==> src/rtl/shell_cmd_parser.sv <==
// shell_cmd_parser: incremental parser for a line-oriented UART command shell.
// A command line is "<letter> [hex] [hex] CR". It is parsed one byte at a time,
// so the design needs no line buffer. A good line is presented as a pending
// command. A bad line is swallowed up to its CR and then reported with a single
// o_Err pulse.
// Optional feature: define SHELL_ECHO_EN to echo the received bytes back on
// o_TX_DV/o_TX_Byte. Without that macro the TX outputs are tied to zero.
`timescale 1ns/1ps
module shell_cmd_parser #(
  parameter int ARG_W = 16
) (
  input  logic             CLK,
  input  logic             RST,
  input  logic             i_RX_DV,
  input  logic [7:0]       i_RX_Byte,
  output logic             o_Cmd_Valid,
  input  logic             i_Cmd_Ready,
  output logic [7:0]       o_Cmd_Op,
  output logic [ARG_W-1:0] o_Cmd_Arg0,
  output logic [ARG_W-1:0] o_Cmd_Arg1,
  output logic [1:0]       o_Cmd_Argc,
  output logic             o_Err,
  output logic             o_TX_DV,
  output logic [7:0]       o_TX_Byte,
  output logic [2:0]       dbg_state
);

  localparam int NDIG = ARG_W / 4;
  localparam int DW   = $clog2(NDIG + 1);
  localparam logic [DW-1:0] DIG_MAX = DW'(NDIG);
  localparam logic [DW-1:0] DIG_ONE = DW'(1);
  localparam logic [7:0] CH_CR = 8'h0D;
  localparam logic [7:0] CH_LF = 8'h0A;
  localparam logic [7:0] CH_SP = 8'h20;

  typedef enum logic [2:0] {
    S_IDLE    = 3'd0,
    S_OP      = 3'd1,
    S_SEP     = 3'd2,
    S_ARG     = 3'd3,
    S_DISCARD = 3'd4,
    S_HOLD    = 3'd5
  } state_t;

  state_t           state_q, state_d;
  logic [7:0]       op_q, op_d;
  logic [ARG_W-1:0] arg0_q, arg0_d, arg1_q, arg1_d;
  logic [1:0]       argc_q, argc_d;
  logic [DW-1:0]    ndig_q, ndig_d;
  logic             err_q, err_d;

  logic             rx_take;
  logic             is_hex;
  logic             is_alpha;
  logic [3:0]       nib;

  // LF is invisible to the parser in every state.
  assign rx_take = i_RX_DV && (i_RX_Byte != CH_LF);

  // Byte classification: hex digit with its nibble value, and ASCII letter.
  always_comb begin
    is_hex   = 1'b0;
    nib      = 4'h0;
    is_alpha = 1'b0;
    if (i_RX_Byte >= 8'h30 && i_RX_Byte <= 8'h39) begin
      is_hex = 1'b1;
      nib    = i_RX_Byte[3:0];
    end else if ((i_RX_Byte >= 8'h61 && i_RX_Byte <= 8'h66) ||
                 (i_RX_Byte >= 8'h41 && i_RX_Byte <= 8'h46)) begin
      is_hex = 1'b1;
      nib    = i_RX_Byte[3:0] + 4'd9;
    end
    if ((i_RX_Byte >= 8'h61 && i_RX_Byte <= 8'h7A) ||
        (i_RX_Byte >= 8'h41 && i_RX_Byte <= 8'h5A)) begin
      is_alpha = 1'b1;
    end
  end

  // Next-state and field update logic of the line parser.
  // Command handshake: o_Cmd_Valid stays high while a command is pending. The
  // op/args/argc fields do not change during that time. The command is taken
  // on any rising edge where o_Cmd_Valid and i_Cmd_Ready are both high.
  // i_Cmd_Ready may already be high before o_Cmd_Valid rises.
  always_comb begin
    state_d = state_q;
    op_d    = op_q;
    arg0_d  = arg0_q;
    arg1_d  = arg1_q;
    argc_d  = argc_q;
    ndig_d  = ndig_q;
    err_d   = 1'b0;
    case (state_q)
      S_IDLE: begin
        if (rx_take) begin
          if (i_RX_Byte == CH_SP || i_RX_Byte == CH_CR) begin
            state_d = S_IDLE;
          end else if (is_alpha) begin
            op_d    = i_RX_Byte | 8'h20;
            state_d = S_OP;
          end else begin
            state_d = S_DISCARD;
          end
        end
      end
      S_OP, S_SEP: begin
        if (rx_take) begin
          if (i_RX_Byte == CH_SP) begin
            state_d = S_SEP;
          end else if (is_hex && argc_q != 2'd2) begin
            if (argc_q == 2'd0) arg0_d = {{(ARG_W-4){1'b0}}, nib};
            else                arg1_d = {{(ARG_W-4){1'b0}}, nib};
            ndig_d  = DIG_ONE;
            state_d = S_ARG;
          end else if (i_RX_Byte == CH_CR) begin
            state_d = S_HOLD;
          end else begin
            state_d = S_DISCARD;
          end
        end
      end
      S_ARG: begin
        if (rx_take) begin
          if (is_hex) begin
            if (ndig_q == DIG_MAX) begin
              state_d = S_DISCARD;
            end else begin
              if (argc_q == 2'd0) arg0_d = {arg0_q[ARG_W-5:0], nib};
              else                arg1_d = {arg1_q[ARG_W-5:0], nib};
              ndig_d = ndig_q + DIG_ONE;
            end
          end else if (i_RX_Byte == CH_SP) begin
            argc_d  = argc_q + 2'd1;
            state_d = S_SEP;
          end else if (i_RX_Byte == CH_CR) begin
            argc_d  = argc_q + 2'd1;
            state_d = S_HOLD;
          end else begin
            state_d = S_DISCARD;
          end
        end
      end
      S_DISCARD: begin
        if (rx_take && i_RX_Byte == CH_CR) begin
          err_d   = 1'b1;
          op_d    = 8'h00;
          arg0_d  = '0;
          arg1_d  = '0;
          argc_d  = 2'd0;
          state_d = S_IDLE;
        end
      end
      S_HOLD: begin
        if (i_Cmd_Ready) begin
          op_d    = 8'h00;
          arg0_d  = '0;
          arg1_d  = '0;
          argc_d  = 2'd0;
          state_d = S_IDLE;
        end
      end
      default: begin
        state_d = S_IDLE;
      end
    endcase
  end

  // Parser state and command fields. Reset abandons any partial line silently.
  always_ff @(posedge CLK) begin
    if (RST) begin
      state_q <= S_IDLE;
      op_q    <= 8'h00;
      arg0_q  <= '0;
      arg1_q  <= '0;
      argc_q  <= 2'd0;
      ndig_q  <= '0;
      err_q   <= 1'b0;
    end else begin
      state_q <= state_d;
      op_q    <= op_d;
      arg0_q  <= arg0_d;
      arg1_q  <= arg1_d;
      argc_q  <= argc_d;
      ndig_q  <= ndig_d;
      err_q   <= err_d;
    end
  end

  assign o_Cmd_Valid = (state_q == S_HOLD);
  assign o_Cmd_Op    = op_q;
  assign o_Cmd_Arg0  = arg0_q;
  assign o_Cmd_Arg1  = arg1_q;
  assign o_Cmd_Argc  = argc_q;
  assign o_Err       = err_q;
  assign dbg_state   = state_q;

`ifdef SHELL_ECHO_EN
  logic       tx_dv_q;
  logic [7:0] tx_byte_q;
  logic       lf_pend_q;

  // Echo each byte taken outside HOLD one cycle later; a CR is followed by an LF.
  always_ff @(posedge CLK) begin
    if (RST) begin
      tx_dv_q   <= 1'b0;
      tx_byte_q <= 8'h00;
      lf_pend_q <= 1'b0;
    end else if (rx_take && state_q != S_HOLD) begin
      tx_dv_q   <= 1'b1;
      tx_byte_q <= i_RX_Byte;
      lf_pend_q <= (i_RX_Byte == CH_CR);
    end else if (lf_pend_q) begin
      tx_dv_q   <= 1'b1;
      tx_byte_q <= CH_LF;
      lf_pend_q <= 1'b0;
    end else begin
      tx_dv_q   <= 1'b0;
    end
  end

  assign o_TX_DV   = tx_dv_q;
  assign o_TX_Byte = tx_byte_q;
`else
  assign o_TX_DV   = 1'b0;
  assign o_TX_Byte = 8'h00;
`endif

endmodule

==> config.mk <==
export PLATFORM = ihp-sg13g2
export DESIGN_NAME = shell_cmd_parser
export DESIGN_NICKNAME = d
export VERILOG_FILES = /design/src/rtl/shell_cmd_parser.sv
export SDC_FILE = /design/constraint.sdc
export NUM_CORES = 1
export LEC_CHECK = 0
export ABC_AREA = 1
export BUFFER_PORTS_ARGS = -buffer_cell sg13g2_buf_2
export CAP_MARGIN = 15
export CORE_MARGIN = 24
export CORE_UTILIZATION = 29
export CTS_CLUSTER_DIAMETER = 100
export DETAILED_ROUTE_END_ITERATION = 16
export GPL_TIMING_DRIVEN = 1
export PLACE_DENSITY_LB_ADDON = 0.08
export SYNTH_ARGS = -nofsm -noshare
export SYNTH_HDL_FRONTEND = slang
export SYNTH_SLANG_ARGS = --single-unit
==> constraint.sdc <==
create_clock -name CLK -period 3.4 [get_ports CLK]
set_input_delay 0.51 -clock CLK [delete_from_list [all_inputs] [get_ports CLK]]
set_output_delay 0.51 -clock CLK [all_outputs]
set_load 0.02 [all_outputs]
Word-level counts from Yosys, hierarchy flattened. Cells that the tools add are included. Widths: inputs -> output; s select.

Reduce and logical (&&, ||, !) cells: 25. Equality and inequality tests: 28. $add $sub $neg: 3. Mux-type cells: 60. Bitwise operators: 1. Magnitude comparators: 8.

Operators by type and width (number): $mux 16 (18); $pmux 16 s4 (2); $mux 3 (18); $mux 8 (5); $le 8x7->1 const B (4); $ne 2x2->1 const B (16); $pmux 8 s3 (1); $reduce_and 11->1 (2); $reduce_and 6->1 (3); $ge 8x7->1 const B (2); $pmux 3 s5 (1); $mux 2 (6); $eq 3x3->1 const B (3); $eq 8x4->1 const B (1); $eq 8x6->1 const B (1); $ge 8x6->1 const B (1); $le 8x6->1 const B (1); $logic_and 1x1->1 (8); $mux 4 (2); $ne 8x4->1 const B (1); $reduce_and 7->1 (1); $eq 3x2->1 const B (2); $ne 3x3->1 const B (2); $pmux 2 s3 (1); other kinds (15) (23).

Logic and storage cells: 132. Bits of input ports: 12. Output and inout port bits: 56. Flip-flop bits (word level): 49.

Depth between registers and ports, before layout. Gate-level depths: netlist of run 1.

Depth in word-level cells: 10. Depth in mapped cells: 17. Mapped depth without buffers: 15.

Worst setup path before layout of run 1. No wires, ideal clock.

Path type: input port to flip-flop. From: input port i_RX_Byte[5]. To: register arg1_q[10] (netlist: o_Cmd_Arg1[10]). Cell stages on the path: 15. Data required time: 3281 ps. Arrival: 1509 ps. Library setup time: 119 ps. Path buffers: 2. Path slack: 1771 ps. Path through: nor2_2 -> nand2_2 -> nor2_2 -> nand2_1 -> inv_2 -> nand3_1 -> nand2_1 -> nand2_2 -> nor2_2 -> nor2b_2 -> buf_8 -> buf_8 -> nand3_1 -> nand2_1 -> nor2_1.

Longest elaborated chain between the ends: 8. Elaborated cells on any way between the ends: 25. Those cells by class: order compare: 6; eq/ne: 9; mux: 2; reduce/logical: 8.

Ends and longest elaborated chain: from (decl) (line 15) `input logic [7:0] i_RX_Byte,`; $ge 8x7->1 (tied with other cells) (line 68) `end else if ((i_RX_Byte >= 8'h61 && i_RX_Byte <= 8'h66) ||`; $logic_and 1x1->1, on equally long branches (line 68, 69); $logic_or 1x1->1 (line 68); $mux 1 (line 68); $mux 1 (line 65) `if (i_RX_Byte >= 8'h30 && i_RX_Byte <= 8'h39) begin`; $logic_and 1x1->1 (line 109) `end else if (is_hex && argc_q != 2'd2) begin`; $ne 2x2->1 (no line); $reduce_and 11->1 (no line) (*); to (signal assigned) (line 181) `arg1_q <= arg1_d;`; to (decl) (line 47) `logic [ARG_W-1:0] arg0_q, arg0_d, arg1_q, arg1_d;`.

Mark *: on every way between the ends. The rest lies on a longest branch, timed or not. A chain may end at the register's enable or synchronous reset.

Worst setup path after layout of run 1.
From: register state_q[1] (netlist: dbg_state[1]). To: register arg0_q[8] (netlist: o_Cmd_Arg0[8]).

Longest elaborated chain between the ends: 4. Elaborated cells on any way between the ends: 19. Those cells by class: eq/ne: 15; mux: 1; reduce/logical: 3.

Ends and longest elaborated chain: from (decl) (line 45) `state_t state_q, state_d;`; from (signal assigned) (line 178) `state_q <= state_d;`; $eq 3x1->1 / $eq 3x2->1 (equally long branches) (line 92) `case (state_q)`; $reduce_or 2->1 (line 92); $ne 2x2->1 (no line) / $reduce_bool 4->1 (equally long branches); $reduce_and 11->1 (no line); to (signal assigned) (line 180) `arg0_q <= arg0_d;`; to (decl) (line 47).

Parallel ways exist; a longest one is shown, timed or not.

==> impl_metrics.yaml, run 1 <==
worst_setup_path:
  worstSetupPathType: "reg2reg"
  crit_path_start: "dbg_state[1]"
  timing.reg2reg.setup_slack_ps: 1290
  critical_path.max_fanout: 8
  crit-reg2reg-launch: "dbg_state[1]"
  ff2ff_path_depth: 14
  crit_path_end_kind: "flip-flop"
  worst_setup_path_endpoint: "o_Cmd_Arg0[8]"
  setup.worst_path.start_class: "flip-flop"
  r2r_end: "o_Cmd_Arg0[8]"
  critical_path_required_ps: 3530
  cp.arrival_ps: 2230
cells_and_area:
  multiInputGateArea_mm2: 0.00257
  filler_cell_count: 1260
  antenna-diode-count: 0
  layout-drive-gt1-share_pct: 15.6
  regArea_mm2: 0.00240
  finish.cell_count_without_fillers: 552
  final_design_area_no_fill_mm2: 0.00648
  syn_to_final_growth_pct: 18.2
  nets: 559
global_route:
  groute.usage.overall_pct: 4.94
  grt_pass1_vias: 3039
  globalRoute.totalOverflow: 0
  grt_antenna_before_repair: 0
  first_pass_grt_wire_length_um: 19300
  grt_start_max_net_pins: 9
floorplanning:
  io_pins: 68
  floorplan.initialDensity_pct: 30.2
  fp.dieH_um: 185
  tap_cells: 0
  die_x_um: 185
  floorplan.die_area_mm2: 0.0344
  fp-row-count: 35
  design.core.area_mm2: 0.0182
synth:
  post_synth_instance_area_mm2: 0.00548
  postSynthRegisterBits: 49
  synth_warn: 1
  postSynthCellCount: 424
  sequential_area_share_after_synthesis_pct: 43.8
  synth.avg_cell_area_um2: 12.9
  synth.distinct_cells: 26
timing:
  setup_viol_count_final: 0
  timing_hold_violations_final: 0
  fmax_mhz: 475
  setup_ws_ps: 1290
  drv_fanout: 0
  final-max-slew-violation-count: 0
  final.setup_skew_ps: 10.8
  fin_crit_ps: 2110
  setup-tns-final_ps: 0
  final_min_period_over_clock_period_pct: 62.0
  slew-limit-headroom_pct: 77.2
  grt_setup_unrepaired: "no"
  worst-slew-pin-transition_ps: 572
pwr:
  sequential_cell_fraction_of_total_power_pct: 46.3
  totalPowerFinal_w: 0.00254
  power-per-cell-area_mw_per_mm2: 393
  net-switching-power_w: 0.000944
  leak_nw: 737
  vdd.ir_drop.worst_v: 0.0201
  power_frac_comb_pct: 44.0
  clockPowerShare_pct: 9.7
  power_switching_share_pct: 37.1
  internal_power_w: 0.00160
drt:
  average_wire_per_cell_in_the_routed_design_um: 22.1
  avgViaCountPerCell: 5.27
  route.antenna.remaining_nets: 0
  remaining_routing_drc_violations: 0
  postRouteWirelength_um: 12200
  detail_route.iter0.violations: 97
  num_vias: 2909
  detail_route.first_pass.iterations: 5
place:
  port-buffer-count: 58
  place_worst_setup_slack_ps: 1080
  dpl.cell_count: 536
  placed_area_mm2: 0.00631
  dpl.hpwl_um: 9770
  gp_congestion: 0.488
clocking:
  ctsLongestPathBuffers: 2
  cts_num_sinks: 49
  postCtsResizedCells: 0
  tritoncts: "done"
  htree_levels: 3
  holdBufCountCts: 0
  cts_post_setup_buffers_inserted: 0
  clkLatencyLatePin_ps: 240
  cts_inserted_buffers: 9
  path_clk_slew_ps: 60
  library_cell_used_as_clock_root_buffer: "buf_4"
hold_path:
  hold_path_class: "reg2reg"
job:
  cap_viol_max_count: 0
status:
  run_status: "completed"
cell usage in the layout, fill, tap and decap left out:
cell	instances
nand3_1	51
and2_1	1
nor2b_2	1
nand4_1	3
a22oi_1	1
tielo	9
dfrbpq_1	49
nand2_2	6
buf_4	9
o21ai_1	12
nor2_1	41
buf_1	27
nor4_1	1
nand2b_1	3
a21oi_1	49
tiehi	49
a21o_1	1
nor2b_1	10
inv_1	33
nor2_2	5
nand2_1	119
inv_2	6
and3_1	1
inv_4	1
nor3_1	6
buf_2	58
area by class of cell:
| cell class | count | area share, % |
|---|---|---|
| clock buffer | 9 | 2.02 |
| clock inverter | 7 | 0.588 |
| inverter | 33 | 3.02 |
| multi-input combinational | 311 | 39.7 |
| sequential | 49 | 37.0 |
| tie | 58 | 6.50 |
| timing repair buffer | 85 | 11.1 |
state kept, by name, indices dropped and copies added, names as in the netlist:
name        flops
o_Cmd_Arg1     16
o_Cmd_Op        8
o_Cmd_Arg0     16
ndig_q          3
o_Cmd_Argc      2
dbg_state       3
o_Err           1
worst max-delay path, cell delays in order, from the launching register on:
cell      delay, ps
dfrbpq_1        250
nor2_1          140
inv_1           180
buf_1           210
nor2_1           80
nand2b_1         80
nand2_2          80
nor2_2           90
nor2b_2         190
buf_1           170
buf_1           160
buf_1           180
nand3_1         100
nand2_1          50
nor2_1           30
worst min-delay path by stage:
stage,start,endpoint,slack (ps),cells after the start
floorplan,ndig_q[2],ndig_q[2],290,2
global route,o_Cmd_Op[7],o_Cmd_Op[7],300,1
CTS,o_Cmd_Op[7],o_Cmd_Op[7],290,1
global placement,o_Cmd_Op[7],o_Cmd_Op[7],270,1
detailed placement,o_Cmd_Op[7],o_Cmd_Op[7],270,1
finish,o_Cmd_Op[7],o_Cmd_Op[7],290,1
per-stage QoR:
stage                     utilization, %  hold WS, ps
after floorplan                        -          294
after global placement              34.7          274
after detailed placement            34.7          274
after CTS                           35.7          290
after global routing                35.7          304
final                               35.7          285
Yosys cell counts (all sizes together):
master,number,share of area [%]
nand2,125,17
nand3,51,8.4
a21oi,49,8.1
dfrbpq,49,44
nor2,46,6.4
inv,33,3.6
buf,29,5.5
o21ai,12,2.0
nor2b,11,1.9
nor3,6,0.99
nand2b,3,0.50
nand4,3,0.60
a21o,1,0.23
a22oi,1,0.20
and2,1,0.17
and3,1,0.23
nor4,1,0.20
tiehi,1,0.13
tielo,1,0.13
cell families after synthesis:
logic type | synth area share [%]
other | 0.265
flip-flops | 43.8
buffers and inverters | 9.04
AND/OR/NAND/NOR | 36.4
AO/OA/AOI/OAI | 10.5
power by group through the flow:
stage          sequential [W]  clock [W]  combinational (W)
2_1_floorplan         0.00128          0           0.000769
6_report              0.00118   0.000248            0.00112
4_1_cts               0.00118   0.000265            0.00114
3_5_place_dp          0.00120          0            0.00113
5_1_grt               0.00120   0.000287            0.00129
3_3_place_gp          0.00119          0            0.00114
metal layers:
metal	track usage, %	up-vias	wire, um
Metal5	0	-	9
Metal4	0	2	114
Metal3	8.00	40	5550
Metal2	12.2	1274	6510
Metal1	-	1593	-
(Power assumes the default switching activity.)
==> run 2: changes to the inputs <==
clock period = 2 ns   (was 3.4 ns; I/O delays follow)
==> run 2 against run 1 <==
Setup slack got worse by 960 ps. Global-route usage about the same. Register-to-register slack got worse by 960 ps. Sequential power increased by 69%. Non-clock buffer count increased by 9. Via count increased by 0.83%. Critical path depth decreased by 2. Routed wire length increased by 0.57%. Flip-flop and latch count unchanged. Die area unchanged. Clock power increased by 71%. Highest routed layer is now Metal4. Largest power group unchanged. First-iteration DRC count increased by 10%.
==> impl_metrics.yaml, run 2 (synthesized netlist as in run 1, its figures left out) <==
hold_path:
  hold_path_class: "in2reg"
  timing.hold.worst.start: "RST"
  min_delay_path_depth: 2
  hold_end: "dbg_state[2]"
clocking:
  cts_num_sinks: 49
  library_cell_used_as_clock_root_buffer: "buf_4"
  tritoncts: "done"
  holdBufCountCts: 0
  cts_post_setup_buffers_inserted: 0
  cts_inserted_buffers: 9
  clkLatencyLatePin_ps: 240
  postCtsResizedCells: 0
  ctsLongestPathBuffers: 2
  path_clk_slew_ps: 60
  htree_levels: 3
timing:
  fin_crit_ps: 1670
  setup-tns-final_ps: 0
  grt_setup_unrepaired: "no"
  drv_fanout: 0
  final.hold.worst_slack_ps: 228
  slew-limit-headroom_pct: 90.8
  timing_hold_violations_final: 0
  final.setup_skew_ps: 6.46
  setup_viol_count_final: 0
  final-max-slew-violation-count: 0
  fmax_mhz: 601
  final_min_period_over_clock_period_pct: 83.3
  worst-slew-pin-transition_ps: 230
floorplanning:
  fp.dieH_um: 185
  floorplan.initialDensity_pct: 30.2
  io_pins: 68
  die_x_um: 185
  design.core.area_mm2: 0.0182
  tap_cells: 0
  floorplan.die_area_mm2: 0.0344
  fp-row-count: 35
pwr:
  totalPowerFinal_w: 0.00438
  leak_nw: 733
  vdd.ir_drop.worst_v: 0.0191
  power-per-cell-area_mw_per_mm2: 668
cells_and_area:
  regArea_mm2: 0.00240
  syn_to_final_growth_pct: 19.6
  finish.cell_count_without_fillers: 561
  nets: 568
  layout-drive-gt1-share_pct: 16.2
  most-common-layout-cells: "nand2_1 (119), buf_2 (63), nand3_1 (51)"
  filler_cell_count: 1266
  most_common_cell_after_layout_fill_and_taps_aside: "nand2_1"
  antenna-diode-count: 0
  multiInputGateArea_mm2: 0.00257
worst_setup_path:
  worstSetupPathType: "reg2reg"
  crit_path_end_kind: "flip-flop"
  critPathSlowestCell: "dfrbpq_1"
  worstPathCellList: "inv_1 -> nor2_1 -> inv_1 -> nand2_1 -> nand3_1 -> nor2_2 -> nor2b_2 -> buf_1 -> buf_1 -> nand3_1 -> nand2_1 -> nor2_1"
  ff2ff_path_depth: 12
  critical_path_required_ps: 2130
  cp.arrival_ps: 1790
  crit-reg2reg-launch: "dbg_state[2]"
  critical_path.max_fanout: 6
  timing.reg2reg.setup_slack_ps: 330
  setup.worst_path.start_class: "flip-flop"
  r2r_end: "o_Cmd_Arg0[8]"
  timing.critical_path.slowest_cell_delay_ps: 230
drt:
  average_wire_per_cell_in_the_routed_design_um: 21.8
  route.metal3.wl_um: 5680
  wirelength_metal2_um: 6350
  detail_route.iter0.violations: 107
  remaining_routing_drc_violations: 0
  detail_route.first_pass.iterations: 4
  route.metal4.wl_um: 213
  postRouteWirelength_um: 12200
  avgViaCountPerCell: 5.23
  num_vias: 2933
  route.antenna.remaining_nets: 0
place:
  port-buffer-count: 58
  dpl.hpwl_um: 9800
  gp_congestion: 0.488
  dpl.cell_count: 545
global_route:
  globalRoute.totalOverflow: 0
  first_pass_grt_wire_length_um: 19300
  grt-busiest-layer: "Metal2"
  grt_pass1_vias: 3063
  metal4_usage_pct: 0
  grtUsagemetal3_pct: 8.36
  grt_antenna_before_repair: 0
  groute.usage.overall_pct: 4.96
  grt_start_max_net_pins: 9
  global_route.usage.metal2_pct: 11.9
job:
  cap_viol_max_count: 0
status:
  run_status: "completed"
-- run 2: cell types whose count changed in the layout (fill, tap and decap cells not counted), sizes merged --
cell	delta
buf	+9
-- run 2: cell type report --
cell class	instances	area share, %
clock buffers	9	1.99
clock inverters	7	0.581
inverters	33	2.99
repair buffers	94	12.2
tie cells	58	6.42
multi-input cells	311	39.2
flip-flops and latches	49	36.6
-- run 2: metal layers --
metal	up-vias	share of wire (%)
Metal1	1616	-
Metal5	-	0
Metal3	47	46
Metal2	1270	52
Metal4	0	1.7
-- run 2: power breakdown --
group	internal [W]	switching [W]	total [W]
logic	0.000755	0.00120	0.00195
registers	0.00184	0.000161	0.00200
clock network	0.000177	0.000246	0.000424
total	0.00277	0.00161	0.00438
-- run 2: through the flow --
step | setup WS (ps) | area, um2 | utilization, %
2_1_floorplan | 569 | 5890 | -
3_3_place_gp | 133 | 6380 | 35.2
3_5_place_dp | 159 | 6380 | 35.2
4_1_cts | 308 | 6550 | 36.1
5_1_grt | 115 | 6550 | 36.1
6_report | 335 | 6550 | 36.1
-- run 2: critical path: cells and delay by family (launching register included) --
family / cells / cell delay (ps)
buffers and inverters: 4 / 520
DFF: 1 / 230
and+or+nand+nor: 8 / 810
-- run 2: worst max-delay path by stage --
stage                      start              to  slack, ps
finish              dbg_state[2]   o_Cmd_Arg0[8]        330
global route        dbg_state[2]   o_Cmd_Arg0[8]        110
CTS                 dbg_state[2]   o_Cmd_Arg0[8]        310
detailed placement  i_RX_Byte[5]   o_Cmd_Arg1[5]        160
global placement    i_RX_Byte[7]  o_Cmd_Arg0[12]        130
floorplan           dbg_state[2]  o_Cmd_Arg0[12]        570
==> run 3: changes to the inputs <==
clock period = 1.6 ns   (was 2 ns; I/O delays follow)
==> run 3 against run 2 <==
Sequential power up 25%. Non-clock buffer count up 36. Fmax rose by 17%. Clock skew increased by 1.1 ps. Critical endpoint is now o_Cmd_Arg1[9].
==> impl_metrics.yaml, run 3 (synthesized netlist as in run 1, its figures left out) <==
clocking:
  cts_post_setup_buffers_inserted: 0
  tritoncts: "done"
  holdBufCountCts: 0
  cts_num_sinks: 49
  clkLatencyLatePin_ps: 240
  ctsLongestPathBuffers: 2
  postCtsResizedCells: 0
  library_cell_used_as_clock_root_buffer: "buf_4"
  cts_inserted_buffers: 9
  path_clk_slew_ps: 50
  htree_levels: 3
worst_setup_path:
  critical_path.max_fanout: 8
  ff2ff_path_depth: 8
  timing.reg2reg.setup_slack_ps: 180
  cp.arrival_ps: 1530
  timing.critical_path.slowest_cell_delay_ps: 310
  critPathSlowestCell: "nor3_1"
  critical_path_required_ps: 1710
  worstPathCellList: "inv_1 -> nor3_1 -> buf_2 -> buf_1 -> nand2_1 -> nand3_1 -> nand2_1 -> nor2_1"
  crit-reg2reg-launch: "dbg_state[0]"
  worstSetupPathType: "reg2reg"
  cell_family_with_the_largest_share_of_critical_path_delay: "simple AND/OR/NAND/NOR gates"
  setup.worst_path.start_class: "flip-flop"
  path_common_cell: "nand2_1"
  path_buf_inv: 3
  crit_path_end_kind: "flip-flop"
  r2r_end: "o_Cmd_Arg1[9]"
cells_and_area:
  layout-drive-gt1-share_pct: 16.8
  filler_cell_count: 1266
  nets: 604
  most_common_cell_after_layout_fill_and_taps_aside: "nand2_1"
  antenna-diode-count: 0
  most-common-layout-cells: "nand2_1 (119), buf_2 (65), buf_1 (58), nand3_1 (51)"
  syn_to_final_growth_pct: 26.0
global_route:
  groute.usage.overall_pct: 4.94
  grt_start_max_net_pins: 9
  first_pass_grt_wire_length_um: 19400
  grt_antenna_before_repair: 0
  globalRoute.totalOverflow: 0
  grt_pass1_vias: 3117
pwr:
  power-per-cell-area_mw_per_mm2: 829
  totalPowerFinal_w: 0.00572
  vdd.ir_drop.worst_v: 0.0140
  leak_nw: 713
hold_path:
  timing.hold.worst.start: "RST"
  min_delay_path_depth: 2
  hold_path_class: "in2reg"
  hold_end: "ndig_q[0]"
floorplanning:
  fp.dieH_um: 185
  design.core.area_mm2: 0.0182
  floorplan.initialDensity_pct: 30.2
  fp-row-count: 35
  tap_cells: 0
  floorplan.die_area_mm2: 0.0344
  die_x_um: 185
  io_pins: 68
timing:
  setup_ws_ps: 179
  final.setup_skew_ps: 7.55
  worst-slew-pin-transition_ps: 349
  timing_hold_violations_final: 0
  grt_setup_unrepaired: "no"
  final_min_period_over_clock_period_pct: 88.8
  final.hold.worst_slack_ps: 184
  fin_crit_ps: 1420
  fmax_mhz: 704
  slew-limit-headroom_pct: 86.1
  drv_fanout: 0
  final-max-slew-violation-count: 0
  setup_viol_count_final: 0
drt:
  detail_route.iter0.violations: 121
  route.metal3.wl_um: 5600
  route.metal4.wl_um: 88
  detail_route.first_pass.iterations: 4
  postRouteWirelength_um: 12300
  wirelength_metal2_um: 6600
  remaining_routing_drc_violations: 0
  route.antenna.remaining_nets: 0
  average_wire_per_cell_in_the_routed_design_um: 20.6
  num_vias: 2976
  avgViaCountPerCell: 4.98
place:
  place_worst_setup_slack_ps: -34.5
  gp_congestion: 0.485
  dpl.hpwl_um: 10000
  port-buffer-count: 58
status:
  run_status: "completed"
job:
  cap_viol_max_count: 0
## run 3: per-layer routing
layer	part of all wire (%)	global-route usage (%)	vias to the layer above
Metal5	0	0	-
Metal4	0.72	0	0
Metal3	46	8.25	24
Metal2	54	11.9	1268
Metal1	-	-	1684
## run 3: worst max-delay path by stage
stage / start / end / slack (ps) / cells past startpoint
after global routing: dbg_state[0] / o_Cmd_Arg1[9] / 10 / 8
after CTS: dbg_state[0] / o_Cmd_Arg1[9] / 170 / 8
after floorplan: dbg_state[2] / o_Cmd_Arg0[12] / 170 / 13
after detailed placement: i_RX_Byte[1] / o_Cmd_Arg1[13] / -30 / 16
after global placement: i_RX_Byte[3] / o_Cmd_Arg0[3] / -30 / 16
final: dbg_state[0] / o_Cmd_Arg1[9] / 180 / 8
## run 3: cell type report
type	instances	area (um2)	area share, %
Clock inverter	7	38.1	0.552
Clock buffer	9	131	1.89
Inverter	33	196	2.84
Multi-Input combinational cell	311	2570	37.2
Timing Repair Buffer	130	1150	16.6
Tie cell	58	421	6.10
Sequential cell	49	2400	34.8
## run 3: where the power goes
part,internal [W],total [W],switching (W)
Sequential,0.00230,0.00250,0.000198
Combinational,0.00115,0.00270,0.00155
Clock,0.000221,0.000524,0.000302
Total,0.00367,0.00572,0.00205
## run 3: through the flow
| stage | cells | util (%) | area (um2) | TNS, ps |
|---|---|---|---|---|
| floorplan | 480 | - | 5890 | 0 |
| global placement | 581 | 37.1 | 6740 | -253 |
| detailed placement | 581 | 37.1 | 6740 | -240 |
| CTS | 597 | 38.0 | 6910 | 0 |
| global route | 597 | 38.0 | 6910 | 0 |
| finish | 597 | 38.0 | 6910 | 0 |
